$ cat src/rtl/music_player_pkg.sv
// Shared types and elaboration-time helpers for the background-tune player.
package music_player_pkg;

    typedef enum logic [1:0] {
        StIdle,
        StPlay,
        StGap
    } state_t;

    typedef enum logic [3:0] {
        NoteRest,
        NoteC4, NoteD4, NoteE4, NoteF4, NoteG4, NoteA4, NoteB4,
        NoteC5, NoteD5, NoteE5, NoteF5, NoteG5, NoteA5, NoteB5,
        NoteC6
    } note_t;

    localparam int unsigned NUM_NOTES = 16;

    // Pitch in millihertz; 0 for REST.
    function automatic longint unsigned note_mhz(note_t n);
        longint unsigned f;
        case (n)
            NoteC4:  f = 64'd261626;
            NoteD4:  f = 64'd293660;
            NoteE4:  f = 64'd329630;
            NoteF4:  f = 64'd349230;
            NoteG4:  f = 64'd392000;
            NoteA4:  f = 64'd440000;
            NoteB4:  f = 64'd493880;
            NoteC5:  f = 64'd523250;
            NoteD5:  f = 64'd587330;
            NoteE5:  f = 64'd659260;
            NoteF5:  f = 64'd698460;
            NoteG5:  f = 64'd783990;
            NoteA5:  f = 64'd880000;
            NoteB5:  f = 64'd987770;
            NoteC6:  f = 64'd1046500;
            default: f = 64'd0;
        endcase
        return f;
    endfunction

    // round(clk_hz / (2 * f)); only ever called with constant arguments.
    function automatic int unsigned half_period(note_t n, int unsigned clk_hz);
        longint unsigned f;
        longint unsigned num;
        f = note_mhz(n);
        if (f == 64'd0) begin
            return 0;
        end
        num = 64'(clk_hz) * 64'd1000 + f;
        return 32'(num / (64'd2 * f));
    endfunction

    // Active-low key code to note; the lowest-index zero bit in [6:0] wins.
    function automatic note_t decode_key(logic [7:0] key);
        note_t n;
        n = key[7] ? NoteRest : NoteC5;
        for (int k = 6; k >= 0; k--) begin
            if (!key[k]) begin
                n = key[7] ? note_t'(4'(k + 1)) : note_t'(4'(k + 9));
            end
        end
        return n;
    endfunction

endpackage

$ cat src/rtl/music_player_if.sv
// Control/ROM/buzzer bundle between game control and the tune player.
interface music_player_if;
    logic       start;
    logic       stop;
    logic [7:0] key;
    logic [5:0] cnt_music;
    logic       buzzer;
    logic       busy;
    logic       done;

    modport master (
        output start, stop, key,
        input  cnt_music, buzzer, busy, done
    );

    modport slave (
        input  start, stop, key,
        output cnt_music, buzzer, busy, done
    );
endinterface

$ cat src/rtl/music_player_tone_gen.sv
// Square-wave divider: sq toggles every `half` clocks while en is high.
module music_player_tone_gen #(
    parameter int unsigned HALF_W = 8
) (
    input  logic              clk,
    input  logic              rst,
    input  logic              en,
    input  logic [HALF_W-1:0] half,
    output logic              sq
);

    logic [HALF_W-1:0] div_q;

    // Divider counts 0..half-1 and flips sq on wrap; disabling clears both.
    always_ff @(posedge clk) begin
        if (rst || !en) begin
            div_q <= '0;
            sq    <= 1'b0;
        end else if (div_q == half - HALF_W'(1)) begin
            div_q <= '0;
            sq    <= ~sq;
        end else begin
            div_q <= div_q + HALF_W'(1);
        end
    end

endmodule

$ cat src/rtl/music_player.sv
// Background-tune sequencer: walks the 64-entry key ROM, one beat per index.
module music_player
    import music_player_pkg::*;
#(
    parameter int unsigned CLK_HZ   = 100_000_000,
    parameter int unsigned BEAT_CYC = 25_000_000,
    parameter int unsigned GAP_CYC  = 2_000_000,
    parameter bit          LOOP     = 1'b1
) (
    input logic           clk,
    input logic           rst,
    music_player_if.slave bus
);

    localparam int unsigned BEAT_W   = $clog2(BEAT_CYC);
    localparam int unsigned HALF_MAX = half_period(NoteC4, CLK_HZ);
    localparam int unsigned HALF_W   = $clog2(HALF_MAX + 1);

    // Beat counter runs across PLAY and GAP so a beat is exactly BEAT_CYC clocks.
    localparam logic [BEAT_W-1:0] PLAY_LAST = BEAT_W'(BEAT_CYC - GAP_CYC - 1);
    localparam logic [BEAT_W-1:0] BEAT_LAST = BEAT_W'(BEAT_CYC - 1);

    state_t            state_q;
    logic [BEAT_W-1:0] beat_q;
    logic [5:0]        cnt_q;
    note_t             note_q;
    logic              done_q;

    logic [HALF_W-1:0] half_lut [NUM_NOTES];
    logic [HALF_W-1:0] half_sel;
    logic              tone_en;
    logic              sq;

    // Per-note half-periods are elaboration constants.
    for (genvar i = 0; i < NUM_NOTES; i++) begin : g_half
        assign half_lut[i] = HALF_W'(half_period(note_t'(4'(i)), CLK_HZ));
    end

    assign half_sel = half_lut[note_q];

    // Tone runs after the PLAY entry cycle (note_q is loaded then) and never for REST.
    assign tone_en = (state_q == StPlay) && (beat_q != '0) && (note_q != NoteRest);

    // Sequencer: stop beats everything, start only from IDLE.
    always_ff @(posedge clk) begin
        if (rst) begin
            state_q <= StIdle;
            beat_q  <= '0;
            cnt_q   <= '0;
            note_q  <= NoteRest;
            done_q  <= 1'b0;
        end else begin
            done_q <= 1'b0;
            if (bus.stop) begin
                state_q <= StIdle;
                beat_q  <= '0;
                cnt_q   <= '0;
            end else begin
                unique case (state_q)
                    StIdle: begin
                        if (bus.start) begin
                            state_q <= StPlay;
                            beat_q  <= '0;
                            cnt_q   <= '0;
                        end
                    end
                    StPlay: begin
                        if (beat_q == '0) begin
                            note_q <= decode_key(bus.key);
                        end
                        beat_q <= beat_q + BEAT_W'(1);
                        if (beat_q == PLAY_LAST) begin
                            state_q <= StGap;
                        end
                    end
                    StGap: begin
                        if (beat_q == BEAT_LAST) begin
                            beat_q <= '0;
                            if (cnt_q == 6'd63 && !LOOP) begin
                                state_q <= StIdle;
                                cnt_q   <= '0;
                                done_q  <= 1'b1;
                            end else begin
                                // 63 + 1 wraps to 0 for a looping tune.
                                state_q <= StPlay;
                                cnt_q   <= cnt_q + 6'd1;
                            end
                        end else begin
                            beat_q <= beat_q + BEAT_W'(1);
                        end
                    end
                    default: state_q <= StIdle;
                endcase
            end
        end
    end

    music_player_tone_gen #(
        .HALF_W (HALF_W)
    ) u_tone (
        .clk  (clk),
        .rst  (rst),
        .en   (tone_en),
        .half (half_sel),
        .sq   (sq)
    );

    // Gate with tone_en so the first GAP cycle is silent before the divider clears.
    assign bus.buzzer    = sq & tone_en;
    assign bus.cnt_music = cnt_q;
    assign bus.busy      = (state_q != StIdle);
    assign bus.done      = done_q;

endmodule

$ cat src/flat_wrapper.sv
// flat-port wrapper written by rule: the top's interface ports become plain ports
module music_player_flat import music_player_pkg::*;
#(
    parameter int unsigned CLK_HZ   = 100_000_000,
    parameter int unsigned BEAT_CYC = 25_000_000,
    parameter int unsigned GAP_CYC  = 2_000_000,
    parameter bit          LOOP     = 1'b1
)
  (clk, rst, bus_start, bus_stop, bus_key, bus_cnt_music, bus_buzzer, bus_busy, bus_done);
  music_player_if bus_i ();
  input logic clk;
  input logic rst;
  input wire logic [$bits(bus_i.start)-1:0] bus_start;
  input wire logic [$bits(bus_i.stop)-1:0] bus_stop;
  input wire logic [$bits(bus_i.key)-1:0] bus_key;
  output wire logic [$bits(bus_i.cnt_music)-1:0] bus_cnt_music;
  output wire logic [$bits(bus_i.buzzer)-1:0] bus_buzzer;
  output wire logic [$bits(bus_i.busy)-1:0] bus_busy;
  output wire logic [$bits(bus_i.done)-1:0] bus_done;
  assign bus_i.start = bus_start;
  assign bus_i.stop = bus_stop;
  assign bus_i.key = bus_key;
  assign bus_cnt_music = bus_i.cnt_music;
  assign bus_buzzer = bus_i.buzzer;
  assign bus_busy = bus_i.busy;
  assign bus_done = bus_i.done;
  music_player #(.CLK_HZ(CLK_HZ), .BEAT_CYC(BEAT_CYC), .GAP_CYC(GAP_CYC), .LOOP(LOOP)) u_core (.clk(clk), .rst(rst), .bus(bus_i));
endmodule
$ cat config.mk
export PLATFORM = asap7
export DESIGN_NAME = music_player_flat
export DESIGN_NICKNAME = d
export VERILOG_FILES = /design/src/rtl/music_player_pkg.sv /design/src/rtl/music_player_if.sv /design/src/rtl/music_player_tone_gen.sv /design/src/rtl/music_player.sv /design/src/flat_wrapper.sv
export SDC_FILE = /design/constraint.sdc
export NUM_CORES = 1
export LEC_CHECK = 0
export BUFFER_PORTS_ARGS = -buffer_cell BUFx2_ASAP7_75t_R
export CAP_MARGIN = 20
export CORE_MARGIN = 2
export CORE_UTILIZATION = 40
export CORNER = TC
export CTS_CLUSTER_DIAMETER = 40
export DETAILED_ROUTE_END_ITERATION = 10
export GPL_TIMING_DRIVEN = 0
export PLACE_DENSITY_LB_ADDON = 0.1
export SYNTH_ARGS = -nofsm -noshare
export SYNTH_HDL_FRONTEND = slang
export SYNTH_SLANG_ARGS = --single-unit
$ cat constraint.sdc
# times in ps, capacitances in fF
create_clock -name clk -period 506 [get_ports clk]
set_input_delay 25.3 -clock clk [delete_from_list [all_inputs] [get_ports clk]]
set_output_delay 25.3 -clock clk [all_outputs]
set_load 2 [all_outputs]
# == Word-level counts from Yosys, hierarchy flattened ==
# Memory sizes are Yosys's and may differ from the RTL's.
# Cells that the tools add are included.
# totals
ff_bits,56
inputBits,12
out_inout_bits,9
word_cells,68
mem_bits_ro,288
mem_count,1
# memory_table
name,depth,width,read_ports,rd_ports_with_merged_regs,wr,line,text
(name not given),16,18,1,0,0,music_player.sv:39,assign half_sel = half_lut[note_q];
# op_classes
eq_ne,8
add_sub_neg,4
n_lt_le_gt_ge,1
n_reduce_logical,17
n_mux,27
bitwise,4
# ops
operator,count
$pmux W25 S3,1
$mux W4,15
$eq A25 B25 Y1 const B,2
$mux W25,2
$mux W18,2
$add A25 B1 Y25 const B,1
$logic_not A25 Y1,1
$reduce_bool A25 Y1,1
$add A18 B1 Y18 const B,1
$eq A18 B18 Y1,1
$sub A18 B1 Y18 const B,1
$mux W6,2
$pmux W6 S2,1
$reduce_and A3 Y1,3
$add A6 B1 Y6 const B,1
$mux W2,3
$pmux W2 S3,1
$ge A5 B5 Y1 const B,1
$not A4 Y5,1
$ne A2 B2 Y1 const B,2
$reduce_bool A2 Y1,2
$reduce_bool A4 Y1,1
$reduce_or A2 Y1,2
$reduce_bool A3 Y1,1
10 further kinds,12

# == Logic depth before layout (Yosys ltp) ==
# Gate-level depths: netlist of the first run.
# logic_depth
ltp_word,8
mapped_depth,11
depth_no_buf,7

# == Modules after synthesis ==
# From an unflattened synthesis of the first run, not the netlist that was laid out.
# unflattened
hier_cells,493
area_unflattened_um2,60.099
# by_module_without_submodules
mod,area_each_um2,seq_area_each_um2,cells_each,n_inst
music_player,39.570,10.789,335,1
music_player_tone_gen,20.529,5.540,158,1

# == Least setup slack after synthesis of the first run ==
# No wires, ideal clock.
# synth_timing
path_kind,reg-to-reg
from,reg u_core.u_tone.div_q[2]
to,reg u_core.u_tone.div_q[17]
period_less_slack_ps,391.9
arrival_ps,371.6
required_ps,485.7
stages_incl_launch_ff,9
setup_time_ps,20.3
setup_slack_ps,114.1
path_cell_list,DFFHQNx1 BUFx3 OR5x1 OR5x1 OR5x1 OR4x1 NOR2x1 XNOR2x1 AND3x1
# synth_via
elab_chain_len,2
word_cells_on_any_way,3
cone_classes,1 x add/sub; 1 x eq/ne; 1 x reduce/logical
# synth_lines
element,line,text
from (decl),music_player_tone_gen.sv:12,logic [HALF_W-1:0] div_q;
from (signal assigned),music_player_tone_gen.sv:23,div_q <= div_q + HALF_W'(1);
branches (longest 2 deep; another with $add A18 B1 Y18),--,
# Several ways; the timed one is not identified.
# A chain may end at the register's enable or synchronous reset.

# == Worst setup path after layout of the first run ==
# layout_timing
from,reg u_core.note_q[0]
to,reg u_core.u_tone.div_q[10]
# layout_via
elab_chain_len,7
word_cells_on_any_way,11
cone_classes,1 x add/sub; 1 x eq/ne; 2 x mux; 1 x bitwise; 5 x reduce/logical; 1 x memory
# layout_lines
element,line,text
from (decl),music_player.sv:26,note_t note_q;
from (signal assigned),music_player.sv:50,note_q <= NoteRest;
from (signal assigned),music_player.sv:69,note_q <= decode_key(bus.key);
$not A4 Y5 (not written as such),music_player.sv:39,
$mem_v2 Z16 W18,--,
$mux W18 (not written as such) (2 in a row),music_player.sv:39,
$sub A18 B1 Y18,music_player_tone_gen.sv:19,end else if (div_q == half - HALF_W'(1)) begin
$eq A18 B18 Y1,music_player_tone_gen.sv:19,
$reduce_or A2 Y1 (no source line) (*),--,
# Mark *: on every way between the ends. The rest lies on a longest branch, timed or not. The select of a mux whose other input is x is not followed.

==> flow_metrics.env, run 1 <==
export IMPL_maxCapViolCount=0
export IMPL_die_h_um=16.66
export IMPL_start_util_pct=41.04
export IMPL_finalWorstSetupSlack_ps=72.41
export IMPL_setup_violations=0
export IMPL_tightest_slew_ps=67.49
export IMPL_yosys_area_share_simple_pct=39.42
export IMPL_die_area_um2=277.6
export IMPL_m3WireLength_um=765
export IMPL_core_area_um2=156.3
export IMPL_synth_compound_area_share_pct=22.37
export IMPL_gr_usage_all_layers_pct=6.425
export IMPL_cts_tree="built"
export IMPL_min_period_ps=433.6
export IMPL_arrival_ps=495
export IMPL_gp_congestion=0.5677
export IMPL_grt_first_pass_wirelength_um=2360
export IMPL_cts_buffers_inserted=5
export IMPL_synth_cell_type_count=33
export IMPL_post_drt_via_cell_ratio=7.454
export IMPL_drt_initial_drc_count=81
export IMPL_worstPathMaxFanout=10
export IMPL_dieWidth_um=16.66
export IMPL_ys_seq_elements=56
export IMPL_grt_max_degree=19
export IMPL_yosys_warnings=1
export IMPL_rsz0062_at_grt="no"
export IMPL_num_io_pins=21
export IMPL_final_setup_skew_ps=5.207
export IMPL_required_ps=568
export IMPL_cts_setup_buffers=0
export IMPL_slew_headroom_pct=78.91
export IMPL_yosysSeqAreaShare_pct=25.46
export IMPL_grt_overflow=0
export IMPL_drc=0
export IMPL_syn_num_nets=565
export IMPL_wire_per_inst_um=2.231
export IMPL_slew_violations=0
export IMPL_holdCritPathClass="in -> reg"
export IMPL_whs_ps=7.387
export IMPL_place_worst_setup_slack_ps=81.71
export IMPL_clkTransAtPathRegs_ps=31
export IMPL_core_rowCount=46
export IMPL_status="finished, final reports clean"
export IMPL_fin_setup_tns_ps=0
export IMPL_synth_comb_area_leader="simple AND/OR/NAND/NOR gates"
export IMPL_antenna_left=0
export IMPL_first_global_vias=4681
export IMPL_critPathKind="reg -> reg"
export IMPL_htree_levels=2
export IMPL_wirelength_um=1508
export IMPL_layout_drive_gt1_share_pct=33.56
export IMPL_cts_hold_buf=4
export IMPL_clock_sinks=56
export IMPL_clk_latency_ps=63
export IMPL_wl_m2_um=609
export IMPL_final_nets=595
export IMPL_num_vias=5039
export IMPL_synthXorXnorAreaFrac_pct=5.024
export IMPL_cts_path_max_buffers=2
export IMPL_cts_resized=0
export IMPL_root_buffer="BUFx4"
export IMPL_dr_wl_m4_um=90
export IMPL_leakage_nw=69.27
export IMPL_powerDensity_nw_per_um2=3481
export IMPL_worstSetupEndpointType="flip-flop"
export IMPL_routed_top_layer="M5"
export IMPL_max_freq_mhz=2306
export IMPL_port_buffers=19
export IMPL_synthAdderAreaFrac_pct=0
export IMPL_synth_area_per_cell_um2=0.1160
export IMPL_syn_inst=553
export IMPL_max_vdd_ir_drop_mv=1.494
export IMPL_hold_viol=0
export IMPL_nFillCells=874
export IMPL_crit_path_start_kind="flip-flop"
export IMPL_antenna_diode_count=0
export IMPL_synth_area_um2=64.14
export IMPL_finalCritPeriodShare_pct=85.69
export IMPL_dr_pass1_iters=4
export IMPL_syn2layout_area_growth_pct=8.571
export IMPL_dp_hpwl_um=1149
where the power goes:
part,internal [W],switching [W],total (W),leakage (nW)
Clock,0.0000291,0.0000463,0.0000754,1.16
Sequential,0.000131,0.000000847,0.000132,12.3
Combinational,0.0000158,0.0000196,0.0000355,55.9
cell type report:
type / count / area [um^2] / area share (%)
inverter: 44 / 1.925 / 2.764
clock inverter: 2 / 0.4228 / 0.6072
multi-input combinational: 412 / 42.85 / 61.54
clock buffer: 6 / 0.7144 / 1.026
buffer: 40 / 2.989 / 4.292
tap: 92 / 2.683 / 3.853
tie: 1 / 0.04374 / 0.06281
sequential: 56 / 16.33 / 23.45
timing repair buffer: 23 / 1.677 / 2.408
synthesized netlist by cell type:
library cell,count,area [um^2]
AND2x2,39,3.412
AND3x1,52,4.549
AND4x1,20,2.041
AND5x1,6,0.6998
AO211x2,3,0.6998
AO21x1,34,2.974
AO221x1,4,0.5832
AO22x1,5,0.6561
AO32x1,8,0.9331
AOI211x1,4,0.6998
AOI21x1,5,0.5832
AOI221x1,3,0.6124
AOI22x1,4,0.5832
BUFx2,35,2.552
BUFx3,5,0.4374
DFFHQNx1,56,16.33
INVx1,44,1.925
NAND2x1,38,3.324
NAND3x1,4,0.6415
NOR2x1,19,1.662
NOR3x1,6,0.9623
OA211x2,19,2.216
OA21x2,21,2.143
OA33x2,1,0.1458
OAI21x1,13,1.516
OR2x2,23,2.012
OR3x1,31,2.712
OR4x1,16,1.633
OR5x1,14,1.633
TIELOx1,1,0.04374
XNOR2x1,1,0.1750
XNOR2x2,8,1.283
XOR2x2,11,1.764
state kept, by name, indices dropped and copies added, names as in the netlist:
name / flops
u_core.u_tone.div_q: 18
u_core.bus.cnt_music: 6
u_core.state_q: 2
u_core.beat_q: 25
u_core.u_tone.sq: 1
u_core.note_q: 4
logic make-up (layout without fill, tap and decap cells):
family,after synthesis,count (layout)
other cells,1,1
buf+inv,84,115
compound gates,124,124
xor+xnor,20,20
flops,56,56
simple gates,268,268
path summary, 6_finish.rpt:
path | start | endpoint | slack (ps) | cells after the start
worst max register to register | u_core.note_q[0]$_SDFFE_PP0P_ | u_core.u_tone.div_q[10]$_SDFF_PP0_ | 72 | 10
worst min register to register | u_core.beat_q[5]$_SDFFE_PP0P_ | u_core.beat_q[5]$_SDFFE_PP0P_ | 68 | 2
worst min-delay path | bus_key[1] | u_core.note_q[2]$_SDFFE_PP0P_ | 7 | 3
worst max-delay path | u_core.note_q[0]$_SDFFE_PP0P_ | u_core.u_tone.div_q[10]$_SDFF_PP0_ | 72 | 10
layout by cell type (no fill, tap or decap):
cell           n
BUFx2         58
DFFHQNx1      56
AND3x1        52
INVx1         44
AND2x2        39
NAND2x1       38
AO21x1        34
OR3x1         31
OR2x2         23
OA21x2        21
AND4x1        20
NOR2x1        19
OA211x2       19
OR4x1         16
OR5x1         14
OAI21x1       13
XOR2x2        11
AO32x1         8
XNOR2x2        8
AND5x1         6
NOR3x1         6
BUFx3          5
AOI21x1        5
AO22x1         5
BUFx4          5
NAND3x1        4
AOI22x1        4
AO221x1        4
AOI211x1       4
AO211x2        3
AOI221x1       3
XNOR2x1        1
OA33x2         1
TIELOx1        1
BUFx10         1
INVx3          1
CKINVDCx6p67   1
critical path, cell delays in order, from the launching register on:
cell	delay, ps
DFFHQNx1	79
BUFx2	49
NOR2x1	27
AO32x1	38
AND2x2	21
OR3x1	28
OR5x1	49
OR5x1	51
BUFx3	29
BUFx2	34
AND3x1	22
stage by stage:
step	utilization [%]	instance area, um^2	std cells	total power [W]
floorplan	-	64.14	553	0.0001657
global placement	43.65	68.21	664	0.0001721
detailed placement	43.65	68.21	664	0.0001722
CTS	44.56	69.63	676	0.0002440
global route	44.56	69.63	676	0.0002495
finish	44.56	69.63	676	0.0002424
per-layer routing:
| layer | track usage, % | up-vias |
|---|---|---|
| M5 | 1.528 | 0 |
| M2 | 13.95 | 2724 |
| M6 | 0 | 0 |
| M1 | - | 2048 |
| M3 | 13.69 | 233 |
| M4 | 1.636 | 34 |
| M7 | 0 | - |
No activity file was read; power rests on OpenSTA's default activity.
==> inputs of run 2 (changes only) <==
--- a/config.mk
+++ b/config.mk
@@ -8,11 +8,12 @@
 export BUFFER_PORTS_ARGS = -buffer_cell BUFx2_ASAP7_75t_R
 export CAP_MARGIN = 20
 export CORE_MARGIN = 2
-export CORE_UTILIZATION = 40
+export CORE_UTILIZATION = 45
 export CORNER = TC
 export CTS_CLUSTER_DIAMETER = 40
 export DETAILED_ROUTE_END_ITERATION = 10
-export GPL_TIMING_DRIVEN = 0
+export GPL_TIMING_DRIVEN = 1
+export MAX_ROUTING_LAYER = M5
 export PLACE_DENSITY_LB_ADDON = 0.1
 export SYNTH_ARGS = -nofsm -noshare
 export SYNTH_HDL_FRONTEND = slang
==> run 2 against run 1 <==
Design area decreased by 3.6%. Via count decreased by 1.5%. First-iteration DRC count increased by 60%. Routed wire length decreased by 8.8%. Clock power decreased by 11%. Total power decreased by 4.3%. Final cell count decreased by 5.3%. Sequential share of layout area increased by 0.89 points. Critical path depth decreased by 2.
==> flow_metrics.env, run 2 (synthesis results as in run 1) <==
export IMPL_drc=0
export IMPL_cts_resized=0
export IMPL_htree_levels=2
export IMPL_final_cell_mix="DFFHQNx1, AND3x1, INVx1"
export IMPL_final_setup_skew_ps=4.979
export IMPL_tightest_slew_ps=145.2
export IMPL_core_rowCount=43
export IMPL_maxCapViolCount=0
export IMPL_dieWidth_um=15.94
export IMPL_arrival_ps=499
export IMPL_min_from="bus_key[0]"
export IMPL_gr_usage_all_layers_pct=8.686
export IMPL_cts_path_max_buffers=2
export IMPL_wire_per_inst_um=2.150
export IMPL_rsz0062_at_grt="no"
export IMPL_cp_cell_sequence="BUFx3, NAND2x1, AND3x1, NOR3x1, AO221x1, OR5x1, OR5x1, AND4x1"
export IMPL_hold_viol=0
export IMPL_dr_pass1_iters=3
export IMPL_place_worst_setup_slack_ps=75.03
export IMPL_fin_setup_tns_ps=0
export IMPL_cts_setup_buffers=0
export IMPL_whs_ps=8.974
export IMPL_timing_critical_path_from="u_core.note_q[1]$_SDFFE_PP0P_"
export IMPL_max_freq_mhz=2273
export IMPL_cp_slowest_stage_delay_ps=93
export IMPL_status="finished, final reports clean"
export IMPL_port_buffers=19
export IMPL_top_register="u_core.beat_q"
export IMPL_critPathMostFrequentCell="OR5x1"
export IMPL_core_area_um2=137.9
export IMPL_dp_hpwl_um=1018
export IMPL_final_common_cell="DFFHQNx1"
export IMPL_setup_violations=0
export IMPL_first_global_vias=4504
export IMPL_clkTransAtPathRegs_ps=32
export IMPL_slew_headroom_pct=54.64
export IMPL_max_vdd_ir_drop_mv=1.695
export IMPL_grt_first_pass_wirelength_um=2224
export IMPL_p_total_w=0.0002320
export IMPL_powerDensity_nw_per_um2=3457
export IMPL_finalWorstSetupSlack_ps=66.00
export IMPL_min_period_ps=440.0
export IMPL_wirelength_um=1376
export IMPL_cts_tree="built"
export IMPL_root_buffer="BUFx4"
export IMPL_cp_slowest_cell="OR5x1"
export IMPL_slew_violations=0
export IMPL_required_ps=565
export IMPL_finalCritPeriodShare_pct=86.96
export IMPL_die_area_um2=254.0
export IMPL_crit_path_start_kind="flip-flop"
export IMPL_num_io_pins=21
export IMPL_place_area_um2=66.06
export IMPL_wl_m2_um=588
export IMPL_gp_congestion=0.6433
export IMPL_clk_latency_ps=62
export IMPL_clock_sinks=56
export IMPL_num_vias=4964
export IMPL_worstSetupEndpointType="flip-flop"
export IMPL_rr_startpoint="u_core.note_q[1]$_SDFFE_PP0P_"
export IMPL_final_nets=566
export IMPL_layout_drive_gt1_share_pct=29.96
export IMPL_stdcell_area_um2=67.10
export IMPL_cts_buffers_inserted=5
export IMPL_antenna_left=0
export IMPL_grt_max_degree=40
export IMPL_holdCritPathClass="in -> reg"
export IMPL_leakage_nw=65.80
export IMPL_reg2reg_slack_ps=66
export IMPL_grt_overflow=0
export IMPL_drt_initial_drc_count=130
export IMPL_worstPathMaxFanout=22
export IMPL_start_util_pct=46.50
export IMPL_dr_wl_m4_um=92
export IMPL_post_drt_via_cell_ratio=7.756
export IMPL_m3WireLength_um=666
export IMPL_syn2layout_area_growth_pct=4.615
export IMPL_die_h_um=15.94
export IMPL_critPathKind="reg -> reg"
export IMPL_largest_reg_flops=25
export IMPL_antenna_diode_count=0
export IMPL_nFillCells=741
export IMPL_cts_hold_buf=4
run 2: cell count changes in the layout (fill, tap and decap cells not counted), sizes merged:
cell / before / now
CKINVDC: 1 / 0
BUF: 69 / 41
INV: 45 / 44
run 2: final timing paths:
path / to / cells past startpoint
worst min register to register: u_core.beat_q[5]$_SDFFE_PP0P_ / 2
worst max-delay path: u_core.u_tone.div_q[12]$_SDFF_PP0_ / 8
worst min-delay path: u_core.note_q[2]$_SDFFE_PP0P_ / 3
worst max register to register: u_core.u_tone.div_q[12]$_SDFF_PP0_ / 8
run 2: final cells by class:
type	count	area [um^2]	area share (%)
multi-input combinational	412	42.85	63.86
tap	86	2.508	3.738
inverter	44	1.925	2.868
tie	1	0.04374	0.06519
clock buffer	7	0.7436	1.108
timing repair buffer	34	2.697	4.020
sequential	56	16.33	24.34
run 2: stage by stage:
| stage | cells | util [%] |
|---|---|---|
| 5_1_grt | 640 | 48.65 |
| 4_1_cts | 640 | 48.65 |
| 2_1_floorplan | 553 | - |
| 6_report | 640 | 48.65 |
| 3_3_place_gp | 629 | 47.90 |
| 3_5_place_dp | 629 | 47.90 |
run 2: metal layers:
layer / vias up / part of all wire [%] / track usage, %
M1: 1989 / - / -
M2: 2716 / 43 / 16.41
M3: 237 / 48 / 13.06
M4: 22 / 6.7 / 1.291
M5: 0 / 2.1 / 1.463
M6: 0 / 0 / -
M7: - / 0 / -
run 2: power by group:
group / switching, W / internal [W] / leakage [nW]
Sequential: 0.000000968 / 0.000131 / 12.3
Clock: 0.0000415 / 0.0000253 / 0.870
Combinational: 0.0000186 / 0.0000148 / 52.7
Total: 0.0000610 / 0.000171 / 65.8
run 2: worst max-delay path, delay by kind of cell (launching register included):
family          cells  cell delay (ps)
flops               1               79
compound gates      1               34
buf+inv             1               50
simple gates        6              267
==> inputs of run 3 (changes only) <==
--- a/config.mk
+++ b/config.mk
@@ -15,6 +15,7 @@
 export GPL_TIMING_DRIVEN = 1
 export MAX_ROUTING_LAYER = M5
 export PLACE_DENSITY_LB_ADDON = 0.1
+export REMOVE_ABC_BUFFERS = 1
 export SYNTH_ARGS = -nofsm -noshare
 export SYNTH_HDL_FRONTEND = slang
 export SYNTH_SLANG_ARGS = --single-unit
==> run 3 against run 2 <==
Design area is 0.70% higher. Maximum frequency increased by 2.8%. Combinational power about the same. Clock-buffer cell count is the same. Via count fell by 2.7%. First-iteration DRC count up 7.7%. Register-to-register slack better by 12 ps. Clock power rose by 39%. Non-clock buffer count down 3. Total power is 11% higher. Final cell count fell by 0.31%. Highest routed layer unchanged.
==> flow_metrics.env, run 3 (synthesis results as in run 1) <==
export IMPL_grt_overflow=0
export IMPL_grt_first_pass_wirelength_um=2178
export IMPL_cts_path_max_buffers=2
export IMPL_root_buffer="BUFx4"
export IMPL_first_global_vias=4519
export IMPL_max_freq_mhz=2337
export IMPL_cp_slowest_stage_delay_ps=93
export IMPL_holdCritPathClass="in -> reg"
export IMPL_crit_family="simple AND/OR/NAND/NOR gates"
export IMPL_powerDensity_nw_per_um2=3811
export IMPL_status="finished, final reports clean"
export IMPL_min_period_ps=427.9
export IMPL_antenna_diode_count=0
export IMPL_die_h_um=15.94
export IMPL_grt_max_degree=43
export IMPL_clkTransAtPathRegs_ps=31
export IMPL_cts_buffers_inserted=5
export IMPL_gr_usage_all_layers_pct=8.462
export IMPL_crit_path_start_kind="flip-flop"
export IMPL_wirelength_um=1354
export IMPL_cts_hold_buf=4
export IMPL_dr_wl_m4_um=76
export IMPL_maxCapViolCount=0
export IMPL_cp_buffers_inverters=1
export IMPL_required_ps=568
export IMPL_port_buffers=19
export IMPL_clock_sinks=56
export IMPL_m3WireLength_um=734
export IMPL_dr_pass1_iters=4
export IMPL_wl_m2_um=508
export IMPL_finalCritPeriodShare_pct=84.57
export IMPL_dp_hpwl_um=990.4
export IMPL_hold_viol=0
export IMPL_final_setup_skew_ps=5.604
export IMPL_num_io_pins=21
export IMPL_cp_cell_sequence="BUFx3, NOR2x1, AO32x1, AND2x2, OR3x1, OR5x1, OR5x1, AND3x1"
export IMPL_gp_congestion=0.5834
export IMPL_final_cell_mix="DFFHQNx1, AND3x1, INVx1"
export IMPL_largest_reg_flops=25
export IMPL_drc=0
export IMPL_critPathKind="reg -> reg"
export IMPL_rsz0062_at_grt="no"
export IMPL_worstPathMaxFanout=32
export IMPL_num_vias=4829
export IMPL_wire_per_inst_um=2.122
export IMPL_arrival_ps=490
export IMPL_leakage_nw=66.11
export IMPL_core_rowCount=43
export IMPL_slew_violations=0
export IMPL_antenna_left=0
export IMPL_p_total_w=0.0002575
export IMPL_cts_resized=0
export IMPL_start_util_pct=46.50
export IMPL_cp_slowest_cell="OR5x1"
export IMPL_final_common_cell="DFFHQNx1"
export IMPL_final_nets=563
export IMPL_core_area_um2=137.9
export IMPL_critPathMostFrequentCell="OR5x1"
export IMPL_die_area_um2=254.0
export IMPL_post_drt_via_cell_ratio=7.569
export IMPL_top_register="u_core.beat_q"
export IMPL_place_area_um2=65.80
export IMPL_worstSetupEndpointType="flip-flop"
export IMPL_max_vdd_ir_drop_mv=1.465
export IMPL_drt_initial_drc_count=140
export IMPL_layout_drive_gt1_share_pct=29.71
export IMPL_setup_violations=0
export IMPL_clk_latency_ps=62
export IMPL_dieWidth_um=15.94
export IMPL_cts_setup_buffers=0
export IMPL_slew_headroom_pct=48.45
export IMPL_stdcell_area_um2=67.56
export IMPL_cts_tree="built"
export IMPL_syn2layout_area_growth_pct=5.343
export IMPL_tightest_slew_ps=164.9
export IMPL_htree_levels=2
export IMPL_nFillCells=762
run 3: changes by cell type in the layout (fill, tap and decap cells not counted):
cell and change:
BUFx3 -3, BUFx24 +1, BUFx10 +1, CKINVDCx5p33 +1
BUFx4f -2
run 3: area by class of cell:
type,count,area [um^2],share of cell area [%]
Multi-Input combinational cell,412,42.85,63.42
Sequential cell,56,16.33,24.17
Tap cell,86,2.508,3.712
Timing Repair Buffer,31,2.435,3.604
Inverter,44,1.925,2.849
Clock buffer,7,1.152,1.705
Clock inverter,1,0.3208,0.4748
Tie cell,1,0.04374,0.06474
run 3: final timing paths:
path / end / depth (start not counted) / slack, ps / startpoint
min reg2reg: u_core.beat_q[5]$_SDFFE_PP0P_ / 2 / 68 / u_core.beat_q[5]$_SDFFE_PP0P_
min: u_core.note_q[2]$_SDFFE_PP0P_ / 3 / 9 / bus_key[1]
max reg2reg: u_core.u_tone.div_q[0]$_SDFF_PP0_ / 8 / 78 / u_core.note_q[0]$_SDFFE_PP0P_
max: u_core.u_tone.div_q[0]$_SDFF_PP0_ / 8 / 78 / u_core.note_q[0]$_SDFFE_PP0P_
run 3: per-stage QoR:
| step | util [%] | hold slack (ps) | instances | setup slack (ps) | TNS (ps) |
|---|---|---|---|---|---|
| 2_1_floorplan | - | 20.01 | 513 | -37.69 | -654.2 |
| 3_3_place_gp | 47.71 | 45.39 | 626 | 88.09 | 0 |
| 3_5_place_dp | 47.71 | 45.58 | 626 | 85.30 | 0 |
| 4_1_cts | 48.99 | 7.810 | 638 | 84.31 | 0 |
| 5_1_grt | 48.99 | 5.938 | 638 | 70.94 | 0 |
| 6_report | 48.99 | 8.972 | 638 | 78.08 | 0 |
run 3: metal layers:
metal  vias up  part of all wire, %  track usage, %
M1        1983                    -               -
M2        2622                   38           13.56
M3         200                   54           14.83
M4          24                  5.6           1.196
M5           0                  2.5           1.463
M6           0                    0               -
M7           -                    0               -
run 3: tightest hold or removal path: stages:
cell	delay, ps
BUFx2	17
AND4x1	14
OA211x2	30
run 3: where the power goes:
part / switching (W) / internal [W] / total (W) / leakage [nW]
combinational: 0.0000189 / 0.0000146 / 0.0000335 / 52.1
sequential: 0.000000638 / 0.000131 / 0.000131 / 12.3
clock: 0.0000452 / 0.0000475 / 0.0000926 / 1.76
total: 0.0000646 / 0.000193 / 0.000257 / 66.1
